--- src/rtl/pong_pkg.sv ---
// Shared definitions for the Pong match controller: state codes, key bytes,
// winner encoding and the saturating score increment.
package pong_pkg;

    typedef enum logic [2:0] {
        ST_IDLE       = 3'd0,
        ST_SERVE_WAIT = 3'd1,
        ST_PLAY       = 3'd2,
        ST_PAUSE      = 3'd3,
        ST_POINT      = 3'd4,
        ST_GAME_OVER  = 3'd5
    } state_t;

    typedef enum logic [1:0] {
        WIN_NONE = 2'd0,
        WIN_P1   = 2'd1,
        WIN_P2   = 2'd2
    } winner_t;

    localparam logic [7:0] START_KEY   = 8'd103;  // 'g'
    localparam logic [7:0] RESTART_KEY = 8'd98;   // 'b'
    localparam logic [7:0] PAUSE_KEY   = 8'd112;  // 'p'

    function automatic logic [3:0] sat_inc(input logic [3:0] value, input logic [3:0] limit);
        return (value >= limit) ? value : value + 4'd1;
    endfunction

endpackage

--- src/rtl/pong_edge_detect.sv ---
// Rising-edge detector for a ball-block score flag; history updates every cycle
// so a flag held high across states produces only one edge.
module pong_edge_detect (
    input  logic i_CLK,
    input  logic i_RST,
    input  logic i_sig,
    output logic o_rise
);

    logic prev;

    always_ff @(posedge i_CLK or posedge i_RST) begin
        if (i_RST) prev <= 1'b0;
        else       prev <= i_sig;
    end

    assign o_rise = i_sig & ~prev;

endmodule

--- src/rtl/pong_match_ctrl.sv ---
// Match sequencer: key decoding, serve pacing, scoring and game-over detection
// driving the ball block's run/recenter/serve controls.
module pong_match_ctrl
    import pong_pkg::*;
#(
    parameter int unsigned WIN_SCORE    = 7,
    parameter int unsigned SERVE_FRAMES = 60
) (
    input  logic       i_CLK,
    input  logic       i_RST,
    input  logic [7:0] i_key_byte,
    input  logic       i_key_dv,
    input  logic       i_frame_tick,
    input  logic       i_p1_scored,
    input  logic       i_p2_scored,
    output logic       o_ball_run,
    output logic       o_ball_recenter,
    output logic       o_serve,
    output logic       o_serve_dir,
    output logic [3:0] o_p1_score,
    output logic [3:0] o_p2_score,
    output logic [1:0] o_winner,
    output logic [2:0] o_state
);

    localparam logic [3:0] WIN_LIMIT  = WIN_SCORE[3:0];
    localparam logic [7:0] SERVE_LOAD = SERVE_FRAMES[7:0];

    state_t     state, state_n;
    winner_t    scorer, scorer_n, winner, winner_n;
    logic [7:0] serve_cnt, serve_cnt_n;
    logic       tick_armed, tick_armed_n;
    logic [3:0] p1_score, p1_score_n, p2_score, p2_score_n, bumped;
    logic       serve_dir, serve_dir_n;
    logic       recenter, recenter_n, serve, serve_n, ball_run;
    logic       p1_rise, p2_rise;

    pong_edge_detect u_p1_edge (.i_CLK(i_CLK), .i_RST(i_RST), .i_sig(i_p1_scored), .o_rise(p1_rise));
    pong_edge_detect u_p2_edge (.i_CLK(i_CLK), .i_RST(i_RST), .i_sig(i_p2_scored), .o_rise(p2_rise));

    wire key_start   = i_key_dv && (i_key_byte == START_KEY);
    wire key_restart = i_key_dv && (i_key_byte == RESTART_KEY);
    wire key_pause   = i_key_dv && (i_key_byte == PAUSE_KEY);

    assign bumped = sat_inc((scorer == WIN_P1) ? p1_score : p2_score, WIN_LIMIT);

    // NOTE: every variable gets its hold value first so no path leaves one unassigned (no latches).
    always_comb begin
        state_n      = state;
        scorer_n     = scorer;
        winner_n     = winner;
        serve_cnt_n  = serve_cnt;
        tick_armed_n = tick_armed;
        p1_score_n   = p1_score;
        p2_score_n   = p2_score;
        serve_dir_n  = serve_dir;
        recenter_n   = 1'b0;
        serve_n      = 1'b0;

        if (key_restart) begin
            state_n     = ST_IDLE;
            p1_score_n  = 4'd0;
            p2_score_n  = 4'd0;
            winner_n    = WIN_NONE;
            serve_cnt_n = 8'd0;
            serve_dir_n = 1'b0;
            recenter_n  = 1'b1;
        end else begin
            unique case (state)
                ST_IDLE, ST_GAME_OVER: if (key_start) begin
                    state_n      = ST_SERVE_WAIT;
                    p1_score_n   = 4'd0;
                    p2_score_n   = 4'd0;
                    winner_n     = WIN_NONE;
                    serve_cnt_n  = SERVE_LOAD;
                    tick_armed_n = 1'b0;
                    recenter_n   = 1'b1;
                end
                ST_SERVE_WAIT: begin
                    // Ticks count only from the second cycle in SERVE_WAIT onward.
                    tick_armed_n = 1'b1;
                    if (serve_cnt == 8'd0) begin
                        state_n = ST_PLAY;
                        serve_n = 1'b1;
                    end else if (i_frame_tick && tick_armed) begin
                        serve_cnt_n = serve_cnt - 8'd1;
                        if (serve_cnt == 8'd1) begin
                            state_n = ST_PLAY;
                            serve_n = 1'b1;
                        end
                    end
                end
                ST_PLAY: begin
                    if (p1_rise && p2_rise) begin
                        state_n      = ST_SERVE_WAIT;
                        serve_cnt_n  = SERVE_LOAD;
                        tick_armed_n = 1'b0;
                        recenter_n   = 1'b1;
                    end else if (p1_rise) begin
                        state_n  = ST_POINT;
                        scorer_n = WIN_P1;
                    end else if (p2_rise) begin
                        state_n  = ST_POINT;
                        scorer_n = WIN_P2;
                    end else if (key_pause) begin
                        state_n = ST_PAUSE;
                    end
                end
                ST_PAUSE: if (key_pause) state_n = ST_PLAY;
                ST_POINT: begin
                    recenter_n = 1'b1;
                    if (scorer == WIN_P1) begin
                        p1_score_n  = bumped;
                        serve_dir_n = 1'b1;
                    end else begin
                        p2_score_n  = bumped;
                        serve_dir_n = 1'b0;
                    end
                    if (bumped == WIN_LIMIT) begin
                        state_n  = ST_GAME_OVER;
                        winner_n = scorer;
                    end else begin
                        state_n      = ST_SERVE_WAIT;
                        serve_cnt_n  = SERVE_LOAD;
                        tick_armed_n = 1'b0;
                    end
                end
                default: state_n = ST_IDLE;
            endcase
        end
    end

    // NOTE: state registers use non-blocking assignment so all of them update from pre-edge values.
    always_ff @(posedge i_CLK or posedge i_RST) begin
        if (i_RST) begin
            state      <= ST_IDLE;
            scorer     <= WIN_NONE;
            winner     <= WIN_NONE;
            serve_cnt  <= 8'd0;
            tick_armed <= 1'b0;
            p1_score   <= 4'd0;
            p2_score   <= 4'd0;
            serve_dir  <= 1'b0;
            recenter   <= 1'b0;
            serve      <= 1'b0;
            ball_run   <= 1'b0;
        end else begin
            state      <= state_n;
            scorer     <= scorer_n;
            winner     <= winner_n;
            serve_cnt  <= serve_cnt_n;
            tick_armed <= tick_armed_n;
            p1_score   <= p1_score_n;
            p2_score   <= p2_score_n;
            serve_dir  <= serve_dir_n;
            recenter   <= recenter_n;
            serve      <= serve_n;
            ball_run   <= (state_n == ST_PLAY);
        end
    end

    assign o_state         = state;
    assign o_winner        = winner;
    assign o_p1_score      = p1_score;
    assign o_p2_score      = p2_score;
    assign o_serve_dir     = serve_dir;
    assign o_ball_recenter = recenter;
    assign o_serve         = serve;
    assign o_ball_run      = ball_run;

endmodule

--- config.mk ---
export PLATFORM = asap7
export DESIGN_NAME = pong_match_ctrl
export DESIGN_NICKNAME = d
export VERILOG_FILES = /design/src/rtl/pong_pkg.sv /design/src/rtl/pong_edge_detect.sv /design/src/rtl/pong_match_ctrl.sv
export SDC_FILE = /design/constraint.sdc
export NUM_CORES = 1
export LEC_CHECK = 0
export ABC_AREA = 1
export BUFFER_PORTS_ARGS = -buffer_cell BUFx2_ASAP7_75t_R
export CORE_UTILIZATION = 29
export CORNER = BC
export DETAILED_ROUTE_END_ITERATION = 6
export SYNTH_ARGS = -nofsm -noshare
export SYNTH_HDL_FRONTEND = slang
export SYNTH_HIERARCHICAL = 1
export SYNTH_MINIMUM_KEEP_SIZE = 0
export SYNTH_SLANG_ARGS = --single-unit
--- constraint.sdc ---
# times in ps, capacitances in fF
create_clock -name i_CLK -period 287 [get_ports i_CLK]
set_input_delay 28.7 -clock i_CLK [delete_from_list [all_inputs] [get_ports i_CLK]]
set_output_delay 28.7 -clock i_CLK [all_outputs]
set_load 5 [all_outputs]
==> impl_metrics.csv, run 1 <==
group,metric,value,unit
status,outcome,"complete, no violations",
sta,min_period,234,ps
critical_path,worstPathMaxFanout,6,
synth,synth-simple-area-share,35.3,%
sta,timing.setup.tns,0,ps
power,powerDensity,19800,mW/mm²
critical_path,crit_type,"reg2reg",
floorplanning,std_cell_rows,39,
synth,avgSynthCellArea,0.126,µm²
grt,via_count_of_the_first_global_routing_pass,2322,
clock_network,clk_sink_count,30,
synth,synth-compound-area-share,19.5,%
sta,fin_ws,53.2,ps
route,drc,0,
sta,timing.final.max_slew_violations,0,
grt,grt_start_max_net_pins,29,
floorplanning,start_util,29.7,%
clock_network,tritoncts,"done",
synth,syn_inst,265,
route,detail_route.first_pass.iterations,3,
grt,grt-ovfl-total,0,
synth,synth.lib_cells_used.distinct,30,
sta,clock-skew-final,2.65,ps
floorplanning,floorplan.io_pins,31,
place,detailed_placement_hpwl,483,µm
critical_path,required,314,ps
sta,worstMarginPinSlew,181,ps
critical_path,worstSetupEndpointType,"register",
finish,layout.nets,348,
sta,hold_viol,0,
synth,ys_ff_latch,30,
finish,n_fill_cell,568,
power,peakVddDrop,5.72,mV
clock_network,post-cts-setup-buffers,0,
synth,synth-seq-area-share,34.0,%
sta,post-route-period-util,81.5,%
place,place_congestion,0.522,
route,route.detailed.vias_per_inst,5.48,
power,power_leakage,20.8,nW
route,totalWireLength,585,µm
clock_network,cts.reportedPaths.clkPinSlew,14,ps
clock_network,numCtsBuffers,5,
route,drt_iter0_drc,47,
clock_network,cts-htree-levels,2,
floorplanning,die_height,12.7,µm
route,avgRoutedWirePerCell,1.42,µm
place,place_worst_setup_slack,55.7,ps
sta,grt_setup_unrepaired,"false",
grt,grt_use_total,4.73,%
synth,synthAdderAreaFrac,0,%
power,report.power.total,0.794,mW
synth,syn-cell-area,33.5,µm²
synth,yosys_warns,34,
finish,area_growth_syn_to_layout,19.7,%
synth,yosys-top-cells-area,"DFFASRHQNx1_ASAP7_75t_R 34%, OAI21x1_ASAP7_75t_R 9.4%, NAND2x1_ASAP7_75t_R 7.3%",
clock_network,clockRootBuffer,"BUFx4_ASAP7_75t_R",
sta,fmaxAchievable,4.28,GHz
route,total_number_of_vias,2258,
floorplanning,fp.dieArea,162,µm²
floorplanning,dieWidth,12.7,µm
grt,grt_first_pass_wirelength,1030,µm
finish,antenna-diode-count,0,
clock_network,insertion_delay_to_the_later_sink_of_the_worst_skew_pair,41,ps
synth,synth_top_cell_by_area,"DFFASRHQNx1_ASAP7_75t_R",
finish,drive_gt1_share,27.8,%
synth,synth_top_cell_area_share,34.0,%
hold_path,hold_class,"in2async",
synth,synth_comb_area_leader,"simple AND/OR/NAND/NOR gates",
synth,synth-xor-area-share,1.92,%
floorplanning,coreArea,113,µm²
clock_network,cts_max_path_buffers,2,
place,port_buffers,30,
flow_run,drv.max_cap_violation_count,0,
critical_path,arrival,261,ps
sta,setup_viol_count_final,0,
route,antenna_left,0,
sta,worst_case_headroom_to_the_max_slew_limit,43.5,%
critical_path,crit_path_start_kind,"register",
cell usage in the layout (no fill, tap or decap):
cell type / n
INVx1_ASAP7_75t_R: 49
BUFx2_ASAP7_75t_R: 38
DFFASRHQNx1_ASAP7_75t_R: 30
TIEHIx1_ASAP7_75t_R: 30
NAND2x1_ASAP7_75t_R: 28
OAI21x1_ASAP7_75t_R: 27
NOR2x1_ASAP7_75t_R: 25
AOI21x1_ASAP7_75t_R: 17
AND2x2_ASAP7_75t_R: 13
NAND3x1_ASAP7_75t_R: 9
AO21x1_ASAP7_75t_R: 9
AND3x1_ASAP7_75t_R: 8
NAND2x2_ASAP7_75t_R: 8
NOR2x2_ASAP7_75t_R: 7
BUFx4_ASAP7_75t_R: 5
INVx2_ASAP7_75t_R: 4
XOR2x2_ASAP7_75t_R: 4
INVx4_ASAP7_75t_R: 3
OA21x2_ASAP7_75t_R: 3
AND2x4_ASAP7_75t_R: 3
OR3x1_ASAP7_75t_R: 2
NOR3x1_ASAP7_75t_R: 2
OR2x2_ASAP7_75t_R: 2
INVx3_ASAP7_75t_R: 1
INVx6_ASAP7_75t_R: 1
NOR3x2_ASAP7_75t_R: 1
AO32x1_ASAP7_75t_R: 1
OR4x1_ASAP7_75t_R: 1
AND4x1_ASAP7_75t_R: 1
OR5x1_ASAP7_75t_R: 1
AOI211x1_ASAP7_75t_R: 1
timing repair:
item	CTS	global route
hold buffers	6	0
gates resized for setup	0	0
endpoints found under the hold margin	4	0
layout make-up:
cell class	count	area, µm²	area share (%)
flip-flops and latches	30	11.4	28.4
well taps	78	2.27	5.68
clock buffers	7	0.656	1.64
multi-input cells	173	19.0	47.4
inverters	58	2.83	7.06
tie cells	30	1.31	3.28
repair buffers	36	2.62	6.55
cells by family (layout without fill, tap and decap cells):
logic type / after synthesis / in the layout
compound gates: 58 / 58
simple gates: 111 / 111
buf+inv: 59 / 101
other cells: 3 / 30
xor+xnor: 4 / 4
flops: 30 / 30
cell usage after synthesis, drive strengths merged:
master and instances:
AOI21 17, OA21 3, AOI211 1, XOR2 4, OR4 1, NAND2 36, AND2 16, OR2 2
OAI21 27, NOR2 32, TIEHI 3, BUF 1, INV 58, AO32 1, DFFASRHQN 30, NOR3 3
AO21 9, AND4 1, OR5 1, NAND3 9, AND3 8, OR3 2
critical path: stages (launching register included):
cell and delay, ps:
DFFASRHQNx1_ASAP7_75t_R 69, NAND2x2_ASAP7_75t_R 33, OAI21x1_ASAP7_75t_R 26, NAND2x2_ASAP7_75t_R 21
NOR2x2_ASAP7_75t_R 10, OAI21x1_ASAP7_75t_R 26, NAND2x2_ASAP7_75t_R 18, OAI21x1_ASAP7_75t_R 13
path summary, 6_finish.rpt:
check | from | end | slack [ps] | cells past startpoint
setup / recovery | scorer[1] | serve_cnt[2] | 53 | 7
hold / removal | i_RST | u_p2_edge/prev | 10 | 4
setup reg to reg | scorer[1] | serve_cnt[2] | 53 | 7
hold reg to reg | o_winner[0] | o_winner[0] | 38 | 1
max in group asynchronous | i_RST | serve_cnt[6] | 211 | 3
min in group i_CLK | i_p1_scored | u_p1_edge/prev | 13 | 3
stage by stage:
step | cells | hold WS (ps) | utilization, % | area (µm²)
floorplan | 292 | 14.6 | - | 34.6
global placement | 399 | 29.0 | 34.6 | 39.0
detailed placement | 399 | 29.1 | 34.6 | 39.0
CTS | 412 | 9.58 | 35.6 | 40.1
global route | 412 | 10.3 | 35.6 | 40.1
finish | 412 | 10.1 | 35.6 | 40.1
where the power goes:
group          switching [mW]  leakage, nW  internal, mW
logic                   0.265         17.0         0.174
clock network          0.0512        0.468        0.0505
registers              0.0555         3.34         0.198
layer usage:
metal	vias up	track usage, %	wire (µm)
M2	1241	10.3	225
M3	62	9.85	309
M6	0	0	0
M7	-	0	0
M5	0	1.49	23
M4	27	1.39	28
M1	928	-	-
state kept, by name (all words and copies together), names as in the netlist:
| register | flops |
|---|---|
| o_p1_score | 4 |
| o_winner | 2 |
| o_ball_run | 1 |
| o_serve_dir | 1 |
| scorer | 2 |
| u_p2_edge/prev | 1 |
| o_p2_score | 4 |
| o_serve | 1 |
| serve_cnt | 8 |
| tick_armed | 1 |
| o_state | 3 |
| o_ball_recenter | 1 |
| u_p1_edge/prev | 1 |
Power figures use the tool's default switching activity.
==> run 2: changes to the inputs <==
==> constraint.sdc (replaced) <==
# times in ps, capacitances in fF
create_clock -name i_CLK -period 190 [get_ports i_CLK]
set_input_delay 19 -clock i_CLK [delete_from_list [all_inputs] [get_ports i_CLK]]
set_output_delay 19 -clock i_CLK [all_outputs]
set_load 5 [all_outputs]
==> run 2 against run 1 <==
Clock skew decreased by 0.11 ps; the flow now finishes with violations (negative setup slack); largest power group unchanged; highest routed layer unchanged; final area increased by 18%; global-route usage increased by 0.34 points; critical path type unchanged; worst setup slack got worse by 59 ps; clock power increased by 120%; sequential power increased by 38%.
==> impl_metrics.csv, run 2 (synthesized netlist as in run 1, its figures left out) <==
group,metric,value,unit
route,antenna_left,0,
sta,setup_viol_count_final,13,
clock_network,cts_max_path_buffers,2,
critical_path,arrival,225,ps
finish,area_growth_syn_to_layout,40.7,%
floorplanning,start_util,29.7,%
route,route.detailed.vias_per_inst,5.21,
sta,fmaxAchievable,5.10,GHz
critical_path,crit_path_start_kind,"register",
grt,grt_start_max_net_pins,29,
grt,via_count_of_the_first_global_routing_pass,2545,
critical_path,cell_type_of_the_slowest_stage_on_the_worst_timing_path,"DFFASRHQNx1_ASAP7_75t_R",
floorplanning,dieWidth,12.7,µm
status,outcome,"finished, violations left",
clock_network,clk_sink_count,30,
sta,grt_setup_unrepaired,"true",
clock_network,insertion_delay_to_the_later_sink_of_the_worst_skew_pair,41,ps
clock_network,numCtsBuffers,5,
critical_path,required,218,ps
hold_path,hold_class,"in2reg",
power,power_leakage,29.3,nW
grt,grt_use_total,5.08,%
sta,fin_ws,-6.22,ps
clock_network,cts.reportedPaths.clkPinSlew,16,ps
place,place_congestion,0.503,
grt,grt-ovfl-total,0,
flow_run,drv.max_cap_violation_count,0,
finish,top_register,"serve_cnt",
critical_path,critical_path.reg2reg.endpoint,"serve_cnt[3]",
floorplanning,die_height,12.7,µm
finish,antenna-diode-count,0,
finish,layout.nets,412,
clock_network,cts-htree-levels,2,
route,drc,0,
finish,drive_gt1_share,41.9,%
critical_path,critical_path_cell_by_cell,"BUFx3 > OAI21x1 > NAND2x1 > NOR2x2 > NAND2x2 > NOR2x2 > OAI21x1 > NAND2x2 > OAI21x1",
floorplanning,fp.dieArea,162,µm²
finish,n_fill_cell,574,
hold_path,hold_path_end,"u_p2_edge/prev",
place,place_worst_setup_slack,-7.77,ps
grt,grt_first_pass_wirelength,1080,µm
power,report.power.total,1.45,mW
hold_path,worst_hold_startpoint,"i_p2_scored",
route,avgRoutedWirePerCell,1.32,µm
sta,worst_case_headroom_to_the_max_slew_limit,78.7,%
critical_path,critPathMaxStageDelay,51,ps
critical_path,worstSetupEndpointType,"register",
sta,clock-skew-final,2.54,ps
sta,finalHoldWorstSlack,1.38,ps
power,powerDensity,30900,mW/mm²
floorplanning,coreArea,113,µm²
sta,post-route-period-util,103,%
clock_network,tritoncts,"done",
sta,hold_viol,0,
finish,commonest_non_fill_non_tap_cells_in_the_layout,"56 x BUFx3_ASAP7_75t_R, 49 x INVx1_ASAP7_75t_R, 38 x BUFx2_ASAP7_75t_R, 30 x DFFASRHQNx1_ASAP7_75t_R, 30 x TIEHIx1_ASAP7_75t_R",
hold_path,hold_depth,3,
critical_path,worst-r2r-cell-count,9,
route,detail_route.first_pass.iterations,3,
place,detailed_placement_hpwl,518,µm
route,totalWireLength,628,µm
critical_path,timing.reg2reg.setup_slack,-6,ps
floorplanning,floorplan.io_pins,31,
floorplanning,std_cell_rows,39,
finish,layout_commonest_cell,"BUFx3_ASAP7_75t_R",
power,peakVddDrop,8.33,mV
critical_path,worstPathMaxFanout,5,
finish,utilization_after_layout,41.8,%
sta,min_period,196,ps
sta,timing.final.max_slew_violations,0,
status,failed_checks,"negative setup slack",
route,drt_iter0_drc,36,
place,port_buffers,30,
critical_path,crit_type,"reg2reg",
sta,worstMarginPinSlew,68.1,ps
critical_path,regToRegStartpoint,"scorer[0]",
clock_network,clockRootBuffer,"BUFx4_ASAP7_75t_R",
finish,largest_register_ff_count,8,
critical_path,critical_path.most_common_cell,"OAI21x1_ASAP7_75t_R",
route,total_number_of_vias,2487,
-- run 2: cell types whose count changed in the layout (fill, tap and decap cells not counted), moves of 2 or more --
cell,before,now
BUFx3_ASAP7_75t_R,0,56
BUFx6f_ASAP7_75t_R,0,6
NAND2x1_ASAP7_75t_R,28,25
NAND2x2_ASAP7_75t_R,8,11
BUFx12_ASAP7_75t_R,0,2
NAND3x1_ASAP7_75t_R,9,7
NAND3x2_ASAP7_75t_R,0,2
-- run 2: metrics by stage --
| stage | std cells | cell area, µm² | TNS, ps |
|---|---|---|---|
| floorplan | 292 | 34.9 | -162 |
| global placement | 452 | 43.9 | -31.7 |
| detailed placement | 452 | 43.9 | -67.9 |
| CTS | 472 | 46.2 | -77.7 |
| global route | 477 | 47.1 | -142 |
| finish | 477 | 47.1 | -38.0 |
-- run 2: area by class of cell --
cell class,instances,area [µm²],share of cell area (%)
Tie cell,30,1.31,2.79
Sequential cell,30,11.4,24.2
Tap cell,78,2.27,4.83
Clock inverter,1,0.0729,0.155
Clock buffer,7,0.977,2.08
Multi-Input combinational cell,173,19.7,41.8
Inverter,58,2.83,6.01
Timing Repair Buffer,100,8.54,18.2
-- run 2: routing by layer --
metal	GRT usage [%]	vias to the layer above	wire length, µm
M2	10.5	1335	236
M3	10.7	69	331
M5	1.74	0	24
M6	0	0	0
M7	0	-	0
M1	-	1055	-
M4	1.76	28	34
-- run 2: worst max-delay path, delay by kind of cell (launching register included) --
family          cells  cell delay [ps]
compound gates      3               43
simple gates        5               66
buf+inv             1               19
flops               1               51
-- run 2: worst max path at each step --
stage / slack (ps) / to / startpoint / depth (start not counted)
6_report: -6 / serve_cnt[3] / scorer[0] / 9
5_1_grt: -13 / serve_cnt[2] / scorer[0] / 9
4_1_cts: -11 / o_p1_score[0] / scorer[0] / 10
3_5_place_dp: -8 / o_p1_score[0] / scorer[0] / 10
3_3_place_gp: -5 / serve_cnt[2] / scorer[0] / 9
2_1_floorplan: -15 / serve_cnt[2] / scorer[0] / 9
-- run 2: what timing repair did --
action,4_1_cts,5_1_grt
hold endpoints to repair,4,0
setup buffers,4,5
setup endpoints to repair,16,19
gates cloned,0,0
gates resized for setup,3,11
hold buffers,8,0
pin swaps,17,15
-- run 2: power breakdown --
part	internal [mW]	total, mW	leakage [nW]	switching [mW]
clock	0.136	0.227	0.886	0.0908
sequential	0.298	0.351	3.34	0.0524
combinational	0.402	0.874	25.1	0.473
total	0.836	1.45	29.3	0.616
